==> src/rtl/seq_alu_pkg.sv <==
// Shared definitions for seq_alu: default widths, op-code constants and FSM state type.
package seq_alu_pkg;

    localparam int WIDTH_DEF = 7;
    localparam int AMT_W_DEF = 3;

    localparam logic [2:0] OP_NOT = 3'd0;
    localparam logic [2:0] OP_ROR = 3'd1;
    localparam logic [2:0] OP_NOP = 3'd2;
    localparam logic [2:0] OP_AND = 3'd3;
    localparam logic [2:0] OP_OR  = 3'd4;
    localparam logic [2:0] OP_XOR = 3'd5;
    localparam logic [2:0] OP_ADD = 3'd6;
    localparam logic [2:0] OP_ROL = 3'd7;

    typedef enum logic [1:0] {
        IDLE = 2'd0,
        EXEC = 2'd1,
        RESP = 2'd2
    } state_t;

endpackage

==> src/rtl/seq_alu_rot.sv <==
// One-bit rotate step; left=1 rotates toward the MSB, left=0 toward the LSB.
module seq_alu_rot
    import seq_alu_pkg::*;
#(
    parameter int WIDTH = WIDTH_DEF
) (
    input  logic [WIDTH-1:0] din,
    input  logic             left,
    output logic [WIDTH-1:0] dout
);

    always_comb begin
        if (left) dout = {din[WIDTH-2:0], din[WIDTH-1]};
        else      dout = {din[0], din[WIDTH-1:1]};
    end

endmodule

==> src/rtl/seq_alu.sv <==
// Sequential ALU with valid/ready request and response handshakes.
// Define SEQ_ALU_FAST_ROT_EN for single-cycle barrel rotates instead of iterative ones.
module seq_alu
    import seq_alu_pkg::*;
#(
    parameter int WIDTH = WIDTH_DEF,
    parameter int AMT_W = AMT_W_DEF
) (
    input  logic             clk,
    input  logic             reset,
    input  logic             req_valid,
    output logic             req_ready,
    input  logic [WIDTH-1:0] a,
    input  logic [WIDTH-1:0] b,
    input  logic [2:0]       op,
    output logic             rsp_valid,
    input  logic             rsp_ready,
    output logic [WIDTH-1:0] result,
    output logic             flag,
    output logic [7:0]       ops_done
);

    state_t           state, state_nxt;
    logic [WIDTH-1:0] alu_res;
    logic             alu_cy;
    logic             alu_flag;
    logic             is_rot;

    assign is_rot    = (op == OP_ROR) || (op == OP_ROL);
    assign req_ready = (state == IDLE);
    assign rsp_valid = (state == RESP);

`ifdef SEQ_ALU_FAST_ROT_EN
    // Rotation by a power-of-two stage is reduced mod WIDTH, so any amount wraps correctly.
    function automatic logic [WIDTH-1:0] barrel(input logic [WIDTH-1:0] v,
                                                input logic [AMT_W-1:0] n,
                                                input logic left);
        logic [WIDTH-1:0] r;
        int unsigned      k;
        r = v;
        for (int unsigned i = 0; i < AMT_W; i++) begin
            k = (32'd1 << i) % 32'(WIDTH);
            if (n[i] && (k != 0)) begin
                if (left) r = (r << k) | (r >> (32'(WIDTH) - k));
                else      r = (r >> k) | (r << (32'(WIDTH) - k));
            end
        end
        return r;
    endfunction
`else
    logic [WIDTH-1:0] acc, acc_step;
    logic [AMT_W-1:0] cnt;
    logic             dir_left;

    seq_alu_rot #(.WIDTH(WIDTH)) u_rot (
        .din  (acc),
        .left (dir_left),
        .dout (acc_step)
    );
`endif

    always_comb begin
        alu_res = '0;
        alu_cy  = 1'b0;
        case (op)
            OP_NOT: alu_res = ~a;
            OP_AND: alu_res = a & b;
            OP_OR:  alu_res = a | b;
            OP_XOR: alu_res = a ^ b;
            OP_ADD: {alu_cy, alu_res} = {1'b0, a} + {1'b0, b};
`ifdef SEQ_ALU_FAST_ROT_EN
            OP_ROR: alu_res = barrel(a, b[AMT_W-1:0], 1'b0);
            OP_ROL: alu_res = barrel(a, b[AMT_W-1:0], 1'b1);
`endif
            default: alu_res = '0;
        endcase
        alu_flag = (op == OP_ADD) ? alu_cy : (alu_res == '0);
    end

    always_ff @(posedge clk or posedge reset) begin
        if (reset) state <= IDLE;
        else       state <= state_nxt;
    end

    always_comb begin
        state_nxt = state;
        case (state)
            IDLE: begin
                if (req_valid) begin
`ifdef SEQ_ALU_FAST_ROT_EN
                    state_nxt = RESP;
`else
                    state_nxt = is_rot ? EXEC : RESP;
`endif
                end
            end
`ifndef SEQ_ALU_FAST_ROT_EN
            EXEC: if (cnt == '0) state_nxt = RESP;
`endif
            RESP: if (rsp_ready) state_nxt = IDLE;
            default: state_nxt = IDLE;
        endcase
    end

    always_ff @(posedge clk or posedge reset) begin
        if (reset) begin
            result   <= '0;
            flag     <= 1'b0;
            ops_done <= '0;
`ifndef SEQ_ALU_FAST_ROT_EN
            acc      <= '0;
            cnt      <= '0;
            dir_left <= 1'b0;
`endif
        end else begin
            case (state)
                IDLE: begin
                    if (req_valid) begin
`ifdef SEQ_ALU_FAST_ROT_EN
                        result <= alu_res;
                        flag   <= alu_flag;
`else
                        if (is_rot) begin
                            acc      <= a;
                            cnt      <= b[AMT_W-1:0];
                            dir_left <= (op == OP_ROL);
                        end else begin
                            result <= alu_res;
                            flag   <= alu_flag;
                        end
`endif
                    end
                end
`ifndef SEQ_ALU_FAST_ROT_EN
                EXEC: begin
                    if (cnt != '0) begin
                        acc <= acc_step;
                        cnt <= cnt - AMT_W'(1);
                    end else begin
                        result <= acc;
                        flag   <= (acc == '0);
                    end
                end
`endif
                RESP: if (rsp_ready) ops_done <= ops_done + 8'd1;
                default: ;
            endcase
        end
    end

endmodule

==> config.mk <==
export PLATFORM = asap7
export DESIGN_NAME = seq_alu
export DESIGN_NICKNAME = d
export VERILOG_FILES = /design/src/rtl/seq_alu_pkg.sv /design/src/rtl/seq_alu_rot.sv /design/src/rtl/seq_alu.sv
export SDC_FILE = /design/constraint.sdc
export NUM_CORES = 1
export LEC_CHECK = 0
export ABC_AREA = 1
export BUFFER_PORTS_ARGS = -buffer_cell BUFx3_ASAP7_75t_R
export CORE_MARGIN = 0.75
export CORE_UTILIZATION = 30
export CORNER = WC
export DETAILED_ROUTE_END_ITERATION = 7
export GPL_TIMING_DRIVEN = 0
export HOLD_SLACK_MARGIN = 6.0
export PLACE_DENSITY = 0.54
export SLEW_MARGIN = 10
export SYNTH_ARGS = -nofsm -noshare
export SYNTH_HDL_FRONTEND = slang
export SYNTH_SLANG_ARGS = --single-unit
==> constraint.sdc <==
# times in ps, capacitances in fF
create_clock -name clk -period 1360 [get_ports clk]
set_clock_uncertainty 15 [all_clocks]
set_input_delay 340 -clock clk [delete_from_list [all_inputs] [get_ports clk]]
set_output_delay 340 -clock clk [all_outputs]
set_load 10 [all_outputs]
==> impl_metrics.env, run 1 <==
export IMPL_status="completed"
export IMPL_yosys_warnings=1
export IMPL_die_w_um=12.5
export IMPL_p_leak_nw=442
export IMPL_tns_ps=0
export IMPL_cp_max_fo=6
export IMPL_drtIter0Drc=59
export IMPL_drv_cap=0
export IMPL_io_pins=39
export IMPL_initial_utilization_pct=30.8
export IMPL_ctsHoldBuffers=0
export IMPL_dieArea_um2=157
export IMPL_period_share_pct=49.4
export IMPL_drc=0
export IMPL_drt_vias_per_instance=5.86
export IMPL_area_growth_syn_to_layout_pct=20.8
export IMPL_num_vias=2571
export IMPL_regToRegStartpoint="state[1]"
export IMPL_fin_hold_ws_ps=67.2
export IMPL_worst_pin_slew_ps=142
export IMPL_grt_first_pass_wirelength_mm=1.19
export IMPL_ff2ff_path_depth=9
export IMPL_netlist_instances=287
export IMPL_wl_per_cell_um=1.62
export IMPL_cts_tree="built"
export IMPL_gp_congestion=0.533
export IMPL_cts_buffers_inserted=5
export IMPL_path_clk_slew_ps=28
export IMPL_dpl_cell_area_um2=43.5
export IMPL_hp_class="reg2reg"
export IMPL_drive_gt1_share_pct=30.9
export IMPL_cts_resized=0
export IMPL_hold_viol_final=0
export IMPL_gr_usage_all_layers_pct=5.79
export IMPL_grt_max_degree=18
export IMPL_final_setup_viol_count=0
export IMPL_grt_pass1_vias=2454
export IMPL_coreArea_um2=119
export IMPL_clockRootBuffer="BUFx4"
export IMPL_clk_latency_ps=76
export IMPL_grt_ovfl_total=0
export IMPL_drt_wl_total_um=712
export IMPL_die_height_um=12.5
export IMPL_worstSetupEndpoint="req_ready"
export IMPL_synth_cell_area_um2=36.6
export IMPL_ys_types=43
export IMPL_async_flop_share_pct=100
export IMPL_rows=40
export IMPL_clock_tree_buffer_depth=2
export IMPL_fillCellCount=616
export IMPL_critPathArrivalTime_ps=317
export IMPL_firstDrtPassIters=4
export IMPL_grt_setup_unrepaired="no"
export IMPL_powerDensity_nw_per_um2=3150
export IMPL_ctsHtreeMaxLevel=2
export IMPL_critPathKind="reg2out"
export IMPL_avgSynthCellArea_um2=0.128
export IMPL_crit_path_end_kind="primary output"
export IMPL_timing_rr_end="ops_done[7]"
export IMPL_cts_setup_buffers=0
export IMPL_io_buffer_count=35
export IMPL_final_antenna_net_count=0
export IMPL_post_route_min_period_ps=672
export IMPL_cts_sinks=29
export IMPL_critical_path_required_ps=1005
export IMPL_startpoint_type="flop"
export IMPL_layout_nets=380
export IMPL_peakVddDrop_v=0.00146
export IMPL_finalMaxSlewViolations=0
export IMPL_post_dp_hpwl_um=581
export IMPL_ys_seq_area_share_pct=30.0
export IMPL_antennaDiodeCount=0
export IMPL_reg2reg_slack_ps=886
export IMPL_max_freq_mhz=1490
export IMPL_relSlewSlack_pct=55.7
export IMPL_postLayoutCellArea_um2=44.2
export IMPL_synthFlopType="DFFASRHQNx1"
export IMPL_ys_seq_elements=29
export IMPL_crit_start="state[1]"
==> registers in the layout, summed over array words and instances, names as in the netlist <==
name      cells
cnt           3
state         2
result        7
flag          1
dir_left      1
ops_done      8
acc           7
==> layout make-up <==
cell class                      count  area [um^2]  area share [%]
Sequential cell                    29         11.0            24.9
Buffer                             11         1.36            3.07
Timing Repair Buffer               36         3.30            7.45
Tap cell                           80         2.33            5.28
Clock buffer                        8        0.729            1.65
Multi-Input combinational cell    199         21.9            49.5
Inverter                           47         2.33            5.28
Tie cell                           29         1.27            2.87
==> per-layer routing <==
layer	vias to the layer above	GRT usage, %	wire (um)
M2	1415	14.6	320
M6	0	0	0
M4	19	1.59	44
M3	103	11.1	336
M1	1034	-	-
M7	-	0	0
M5	0	0.949	10
==> critical path, cell delays in order (launching register included) <==
cell	delay (ps)
DFFASRHQNx1	133
AND2x2	59
BUFx3	47
==> worst min-delay path by stage <==
stage	from	to	slack [ps]	cells after the start
final	result[2]	result[2]	67	1
after global routing	result[0]	result[0]	72	1
after CTS	result[5]	result[5]	68	1
after detailed placement	result[5]	result[5]	68	1
after global placement	result[5]	result[5]	69	1
after floorplan	result[4]	result[4]	64	1
==> cells in the mapped netlist (3+ instances only) <==
| cell | number | share of area, % |
|---|---|---|
| XNOR2x2 | 5 | 2.2 |
| OAI22x1 | 12 | 4.8 |
| NOR2x1 | 40 | 9.6 |
| AND2x2 | 14 | 3.3 |
| XOR2x2 | 7 | 3.1 |
| NOR3x1 | 3 | 1.3 |
| BUFx2 | 5 | 1.0 |
| DFFASRHQNx1 | 29 | 30 |
| NAND2x2 | 4 | 1.6 |
| OA211x2 | 3 | 0.96 |
| OR3x1 | 6 | 1.4 |
| AND3x1 | 3 | 0.72 |
| INVx2 | 4 | 0.64 |
| AO21x1 | 35 | 8.4 |
| NOR2x2 | 4 | 1.6 |
| NAND2x1 | 20 | 4.8 |
| INVx1 | 39 | 4.7 |
| AOI21x1 | 11 | 3.5 |
| NAND3x1 | 5 | 2.2 |
| OAI21x1 | 9 | 2.9 |
==> placed cells by master, fill, tap and decap left out, types with 2 or more instances in the layout <==
| master | instances |
|---|---|
| NOR2x2 | 4 |
| BUFx3 | 37 |
| BUFx4 | 5 |
| AND3x4 | 2 |
| OAI21x1 | 9 |
| OAI22x1 | 12 |
| XNOR2x2 | 5 |
| AO21x1 | 35 |
| BUFx6f | 2 |
| OA211x2 | 3 |
| OR2x2 | 2 |
| NAND3x1 | 5 |
| INVx2 | 5 |
| DFFASRHQNx1 | 29 |
| AND2x2 | 14 |
| AND3x1 | 3 |
| NAND2x2 | 4 |
| TIEHIx1 | 29 |
| NOR2x1 | 40 |
| XOR2x2 | 7 |
| NAND2x1 | 20 |
| NOR3x1 | 3 |
| OR3x1 | 6 |
| INVx1 | 38 |
| BUFx2 | 8 |
| AOI21x1 | 11 |
| NAND3x2 | 2 |
| BUFx12f | 2 |
==> stage by stage <==
step / utilization [%] / instances / power, mW / setup WS, ps
after global placement: 36.3 / 430 / 0.126 / 614
after global routing: 37.2 / 439 / 0.145 / 679
after detailed placement: 36.5 / 431 / 0.127 / 611
after CTS: 37.2 / 439 / 0.140 / 687
final: 37.2 / 439 / 0.139 / 688
after floorplan: - / 315 / 0.111 / 670
==> where the power goes <==
group	total (mW)	internal [mW]	switching (mW)
registers	0.0407	0.0317	0.00898
clock network	0.0134	0.00684	0.00651
logic	0.0852	0.0340	0.0508
total	0.139	0.0725	0.0663
==> logic make-up after synthesis <==
family	Yosys count	synth area share (%)
other cells	1	0.119
fa+ha+maj	2	0.916
buf+inv	58	10.0
flops	29	30.0
xor+xnor	13	5.73
simple gates	109	30.9
compound gates	75	22.3
Power figures use the tool's default switching activity.
==> run 2, diff against run 1 <==
--- a/config.mk
+++ b/config.mk
@@ -5,7 +5,7 @@
 export SDC_FILE = /design/constraint.sdc
 export NUM_CORES = 1
 export LEC_CHECK = 0
-export ABC_AREA = 1
+export ABC_AREA = 0
 export BUFFER_PORTS_ARGS = -buffer_cell BUFx3_ASAP7_75t_R
 export CORE_MARGIN = 0.75
 export CORE_UTILIZATION = 30
@@ -13,7 +13,7 @@
 export DETAILED_ROUTE_END_ITERATION = 7
 export GPL_TIMING_DRIVEN = 0
 export HOLD_SLACK_MARGIN = 6.0
-export PLACE_DENSITY = 0.54
+export PLACE_DENSITY = 0.56
 export SLEW_MARGIN = 10
 export SYNTH_ARGS = -nofsm -noshare
 export SYNTH_HDL_FRONTEND = slang
==> constraint.sdc (replaced) <==
# times in ps, capacitances in fF
create_clock -name clk -period 597 [get_ports clk]
set_clock_uncertainty 15 [all_clocks]
set_input_delay 149.25 -clock clk [delete_from_list [all_inputs] [get_ports clk]]
set_output_delay 149.25 -clock clk [all_outputs]
set_load 10 [all_outputs]
==> run 2 against run 1 <==
Compared with the run above: critical endpoint is now flag; register-to-register slack got worse by 790 ps; highest routed layer unchanged; power increased by 120%; critical path depth increased by 9; count of clock-buffer cells in the layout decreased by 1; synthesized cell count decreased by 3.1%; utilization increased by 0.33 points; worst hold slack improved by 1.1 ps; clock power increased by 140%; routed wire length increased by 5.3%.
==> impl_metrics.env, run 2 <==
export IMPL_max_freq_mhz=1780
export IMPL_peakVddDrop_v=0.00327
export IMPL_area_growth_syn_to_layout_pct=22.0
export IMPL_reg_largest_list="ops_done: 8 flops, acc: 7 flops, result: 7 flops"
export IMPL_path_clk_slew_ps=28
export IMPL_ys_types=37
export IMPL_cts_sinks=29
export IMPL_yosys_cell_count_top_type="INVx1"
export IMPL_grt_first_pass_wirelength_mm=1.21
export IMPL_worst_hold_path_endpoint="result[5]"
export IMPL_timing_rr_end="acc[3]"
export IMPL_die_w_um=12.3
export IMPL_cts_buffers_inserted=5
export IMPL_crit_path_end_kind="flop"
export IMPL_io_buffer_count=36
export IMPL_grt_ovfl_total=0
export IMPL_coreArea_um2=113
export IMPL_final_cell_mix="INVx1, BUFx3, DFFASRHQNx1, TIEHIx1, NAND2x1"
export IMPL_drt_wl_total_um=750
export IMPL_top_register="ops_done"
export IMPL_multi_input_area_um2=20.2
export IMPL_yosys_area_top_type="DFFASRHQNx1"
export IMPL_hp_class="reg2reg"
export IMPL_cts_tree="built"
export IMPL_final_setup_viol_count=0
export IMPL_layout_nets=372
export IMPL_ys_top_cells_by_area="DFFASRHQNx1, NAND2x1, OA21x2"
export IMPL_clockRootBuffer="BUFx4"
export IMPL_yosys_warnings=1
export IMPL_drt_vias_per_instance=6.34
export IMPL_firstDrtPassIters=2
export IMPL_dpl_cell_count=421
export IMPL_num_vias=2715
export IMPL_synthFlopType="DFFASRHQNx1"
export IMPL_timing_final_ws_setup_ps=34.4
export IMPL_pre_cts_ws_ps=-47.1
export IMPL_grt_max_degree=18
export IMPL_drc=0
export IMPL_total_power_uw=309
export IMPL_yosysTopAreaCellShare_pct=31.6
export IMPL_worst_pin_slew_ps=124
export IMPL_initial_utilization_pct=30.7
export IMPL_cts_resized=0
export IMPL_fillCellCount=586
export IMPL_critical_path_required_ps=629
export IMPL_synthTopCellsByCount="INVx1, DFFASRHQNx1, NAND2x1"
export IMPL_reg2reg_slack_ps=94
export IMPL_critPathArrivalTime_ps=595
export IMPL_dpl_cell_area_um2=41.7
export IMPL_synth_cell_area_um2=34.8
export IMPL_postLayoutCellArea_um2=42.4
export IMPL_status="completed"
export IMPL_cts_setup_buffers=0
export IMPL_ctsHtreeMaxLevel=2
export IMPL_grt_pass1_vias=2551
export IMPL_critPathKind="in2reg"
export IMPL_ys_seq_elements=29
export IMPL_min_delay_path_depth=1
export IMPL_clock_tree_buffer_depth=2
export IMPL_drv_cap=0
export IMPL_ff2ff_path_depth=6
export IMPL_post_route_min_period_ps=563
export IMPL_post_dp_hpwl_um=584
export IMPL_gr_usage_all_layers_pct=6.17
export IMPL_drive_gt1_share_pct=40.6
export IMPL_grt_setup_unrepaired="no"
export IMPL_p_leak_nw=427
export IMPL_final_antenna_net_count=0
export IMPL_tns_ps=0
export IMPL_layout_commonest_cell="INVx1"
export IMPL_drtIter0Drc=44
export IMPL_ctsHoldBuffers=0
export IMPL_powerDensity_nw_per_um2=7290
export IMPL_regToRegStartpoint="state[0]"
export IMPL_dieArea_um2=150
export IMPL_layout_cells_non_filler=428
export IMPL_wl_per_cell_um=1.75
export IMPL_gp_congestion=0.569
export IMPL_async_flop_share_pct=100
export IMPL_hold_viol_final=0
export IMPL_cp_max_fo=6
export IMPL_min_from="result[5]"
export IMPL_netlist_instances=278
export IMPL_largest_reg_flops=8
export IMPL_regArea_um2=11.0
export IMPL_clk_latency_ps=76
export IMPL_io_pins=39
export IMPL_ys_seq_area_share_pct=31.6
export IMPL_avgSynthCellArea_um2=0.125
export IMPL_startpoint_type="input pin"
export IMPL_final_core_util_pct=37.5
export IMPL_rows=39
export IMPL_antennaDiodeCount=0
export IMPL_finalMaxSlewViolations=0
export IMPL_die_height_um=12.3
export IMPL_fin_hold_ws_ps=68.3
export IMPL_relSlewSlack_pct=61.4
export IMPL_period_share_pct=94.2
run 2: layout make-up:
| type | count | area share (%) |
|---|---|---|
| plain buffers | 18 | 3.75 |
| multi-input cells | 188 | 47.7 |
| well taps | 78 | 5.36 |
| clock buffers | 7 | 1.79 |
| inverters | 42 | 4.50 |
| repair buffers | 37 | 7.98 |
| flip-flops and latches | 29 | 25.9 |
| tie cells | 29 | 2.99 |
run 2: critical path, cell delays in order:
cell and delay, ps:
BUFx3 29, AND2x2 36, FAx1 45, INVx1 33, MAJx2 57, OA211x2 53
AO211x2 36, AO221x1 57, NOR2x1 20, AND4x1 44, OA22x2 33
run 2: cells by family (layout without fill, tap and decap cells):
kind of cell | Yosys count | after routing | synth area share, %
other | 1 | 29 | 0.126
flip-flops | 29 | 29 | 31.6
adder cells (fa/ha/maj) | 4 | 4 | 1.72
XOR/XNOR | 16 | 16 | 7.47
AO/OA/AOI/OAI | 83 | 83 | 26.7
buffers and inverters | 60 | 104 | 10.0
AND/OR/NAND/NOR | 85 | 85 | 22.3
run 2: how the worst max path moves through the flow:
| stage | start | endpoint |
|---|---|---|
| final | a[0] | flag |
| after global routing | a[0] | flag |
| after CTS | a[0] | flag |
| after detailed placement | a[0] | flag |
| after global placement | a[0] | flag |
| after floorplan | a[0] | result[6] |
run 2: per-layer routing:
metal	global-route usage, %	wire [um]	vias to the layer above	part of all wire, %
M1	-	-	1056	-
M2	14.6	319	1502	43
M3	12.4	359	125	48
M4	1.71	52	32	6.9
M5	1.30	18	0	2.4
M6	0	0	0	0
M7	0	0	-	0
run 2: power by group:
| part | total (mW) | internal, mW | switching (mW) | leakage, nW |
|---|---|---|---|---|
| clock | 0.0318 | 0.0174 | 0.0144 | 12.5 |
| combinational | 0.188 | 0.0793 | 0.108 | 345 |
| sequential | 0.0896 | 0.0727 | 0.0168 | 69.3 |
==> run 3, diff against run 2 <==
--- a/config.mk
+++ b/config.mk
@@ -5,7 +5,7 @@
 export SDC_FILE = /design/constraint.sdc
 export NUM_CORES = 1
 export LEC_CHECK = 0
-export ABC_AREA = 0
+export ABC_AREA = 1
 export BUFFER_PORTS_ARGS = -buffer_cell BUFx3_ASAP7_75t_R
 export CORE_MARGIN = 0.75
 export CORE_UTILIZATION = 30
@@ -14,7 +14,6 @@
 export GPL_TIMING_DRIVEN = 0
 export HOLD_SLACK_MARGIN = 6.0
 export PLACE_DENSITY = 0.56
-export SLEW_MARGIN = 10
 export SYNTH_ARGS = -nofsm -noshare
 export SYNTH_HDL_FRONTEND = slang
 export SYNTH_SLANG_ARGS = --single-unit
==> run 3 against run 2 <==
Compared with the run above: utilization barely moved; count of clock-buffer cells in the layout up 1; combinational power rose by 3%.
==> impl_metrics.env, run 3 (same netlist as run 1, synthesis figures left out) <==
export IMPL_path_clk_slew_ps=30
export IMPL_clock_tree_buffer_depth=2
export IMPL_p_sw_uw=151
export IMPL_startpoint_type="flop"
export IMPL_dpl_cell_area_um2=43.5
export IMPL_post_route_min_period_ps=482
export IMPL_io_buffer_count=35
export IMPL_final_cell_mix="NOR2x1, INVx1, BUFx3"
export IMPL_layout_nets=380
export IMPL_multi_input_area_um2=21.9
export IMPL_reg_largest_list="ops_done: 8 flops, acc: 7 flops, result: 7 flops"
export IMPL_timing_rr_end="ops_done[7]"
export IMPL_postLayoutCellArea_um2=44.5
export IMPL_largest_reg_flops=8
export IMPL_initial_utilization_pct=30.8
export IMPL_grt_first_pass_wirelength_mm=1.18
export IMPL_crit_path_end_kind="primary output"
export IMPL_rows=40
export IMPL_min_delay_path_depth=1
export IMPL_drv_cap=0
export IMPL_critPathArrivalTime_ps=318
export IMPL_antennaDiodeCount=0
export IMPL_swShare_pct=46.3
export IMPL_final_antenna_net_count=0
export IMPL_relSlewSlack_pct=58.0
export IMPL_p_int_uw=175
export IMPL_cts_tree="built"
export IMPL_max_freq_mhz=2070
export IMPL_post_dp_hpwl_um=576
export IMPL_drtIter0Drc=73
export IMPL_regArea_um2=11.0
export IMPL_coreArea_um2=119
export IMPL_grt_max_degree=18
export IMPL_layout_commonest_cell="NOR2x1"
export IMPL_cts_sinks=29
export IMPL_grt_setup_unrepaired="no"
export IMPL_drt_vias_per_instance=5.77
export IMPL_hold_viol_final=0
export IMPL_layout_cells_non_filler=439
export IMPL_fin_hold_ws_ps=67.4
export IMPL_ctsHtreeMaxLevel=2
export IMPL_grt_pass1_vias=2467
export IMPL_die_height_um=12.5
export IMPL_tns_ps=0
export IMPL_gr_usage_all_layers_pct=5.70
export IMPL_clockRootBuffer="BUFx4"
export IMPL_ff2ff_path_depth=9
export IMPL_worst_pin_slew_ps=134
export IMPL_ctsHoldBuffers=0
export IMPL_drc=0
export IMPL_clk_latency_ps=77
export IMPL_gp_congestion=0.556
export IMPL_critical_path_required_ps=433
export IMPL_worst_hold_path_endpoint="result[5]"
export IMPL_p_leak_nw=450
export IMPL_cts_resized=0
export IMPL_regToRegStartpoint="state[1]"
export IMPL_die_w_um=12.5
export IMPL_reg2reg_slack_ps=124
export IMPL_dpl_cell_count=431
export IMPL_cts_buffers_inserted=5
export IMPL_grt_ovfl_total=0
export IMPL_min_from="result[5]"
export IMPL_hp_class="reg2reg"
export IMPL_peakVddDrop_v=0.00382
export IMPL_firstDrtPassIters=4
export IMPL_comb_power_share_pct=58.9
export IMPL_dieArea_um2=157
export IMPL_area_growth_syn_to_layout_pct=21.7
export IMPL_num_vias=2535
export IMPL_powerDensity_nw_per_um2=7350
export IMPL_period_share_pct=80.7
export IMPL_drt_wl_total_um=701
export IMPL_final_setup_viol_count=0
export IMPL_cts_setup_buffers=0
export IMPL_status="completed"
export IMPL_clockPowerShare_pct=12.8
export IMPL_wl_per_cell_um=1.60
export IMPL_critPathKind="reg2out"
export IMPL_finalMaxSlewViolations=0
export IMPL_drive_gt1_share_pct=30.9
export IMPL_top_register="ops_done"
export IMPL_cp_max_fo=6
export IMPL_fillCellCount=630
export IMPL_seq_power_share_pct=28.2
export IMPL_io_pins=39
-- run 3: changes by cell type in the layout (fill, tap and decap cells not counted), sizes merged, moves of 8 or more --
cell | previous run | this run
NOR2 | 6 | 44
OA21 | 19 | 1
AO21 | 20 | 35
OA211 | 16 | 3
OAI22 | 3 | 12
OR2 | 10 | 2
XNOR2 | 13 | 5
-- run 3: area by class of cell --
class | instances | area share, %
buffer | 11 | 3.04
inverter | 47 | 5.24
tap | 80 | 5.24
sequential | 29 | 24.7
clock buffer | 8 | 2.39
tie | 29 | 2.85
timing repair buffer | 36 | 7.40
multi-input combinational | 199 | 49.2
-- run 3: per-stage QoR --
stage / total power, mW / setup WS [ps] / utilization [%]
6_report: 0.327 / 115 / 37.4
4_1_cts: 0.330 / 113 / 37.4
2_1_floorplan: 0.252 / 98.2 / -
3_3_place_gp: 0.286 / 41.4 / 36.3
3_5_place_dp: 0.288 / 38.2 / 36.5
5_1_grt: 0.341 / 107 / 37.4
-- run 3: how the worst max path moves through the flow --
stage                  start        end  cells past startpoint
floorplan               a[0]       flag                     10
global placement        a[0]       flag                     11
detailed placement      a[0]       flag                     11
CTS                 state[1]  req_ready                      2
global route        state[1]  req_ready                      2
finish              state[1]  req_ready                      2
-- run 3: critical path, cell delays in order (launching register included) --
cell and delay (ps):
DFFASRHQNx1 133, AND2x2 59, BUFx3 47
-- run 3: metal layers --
metal / GRT usage, % / vias to the layer above / routed length [um]
M1: - / 1034 / -
M2: 14.3 / 1379 / 317
M3: 10.6 / 97 / 324
M4: 1.54 / 25 / 43
M5: 1.38 / 0 / 15
M6: 0 / 0 / 0
M7: 0 / - / 0
-- run 3: power by group through the flow --
stage               sequential, mW  combinational, mW  clock (mW)
global placement            0.0937              0.193           0
finish                      0.0924              0.193      0.0420
CTS                         0.0927              0.194      0.0427
detailed placement          0.0935              0.194           0
floorplan                   0.0903              0.161           0
global route                0.0942              0.202      0.0446
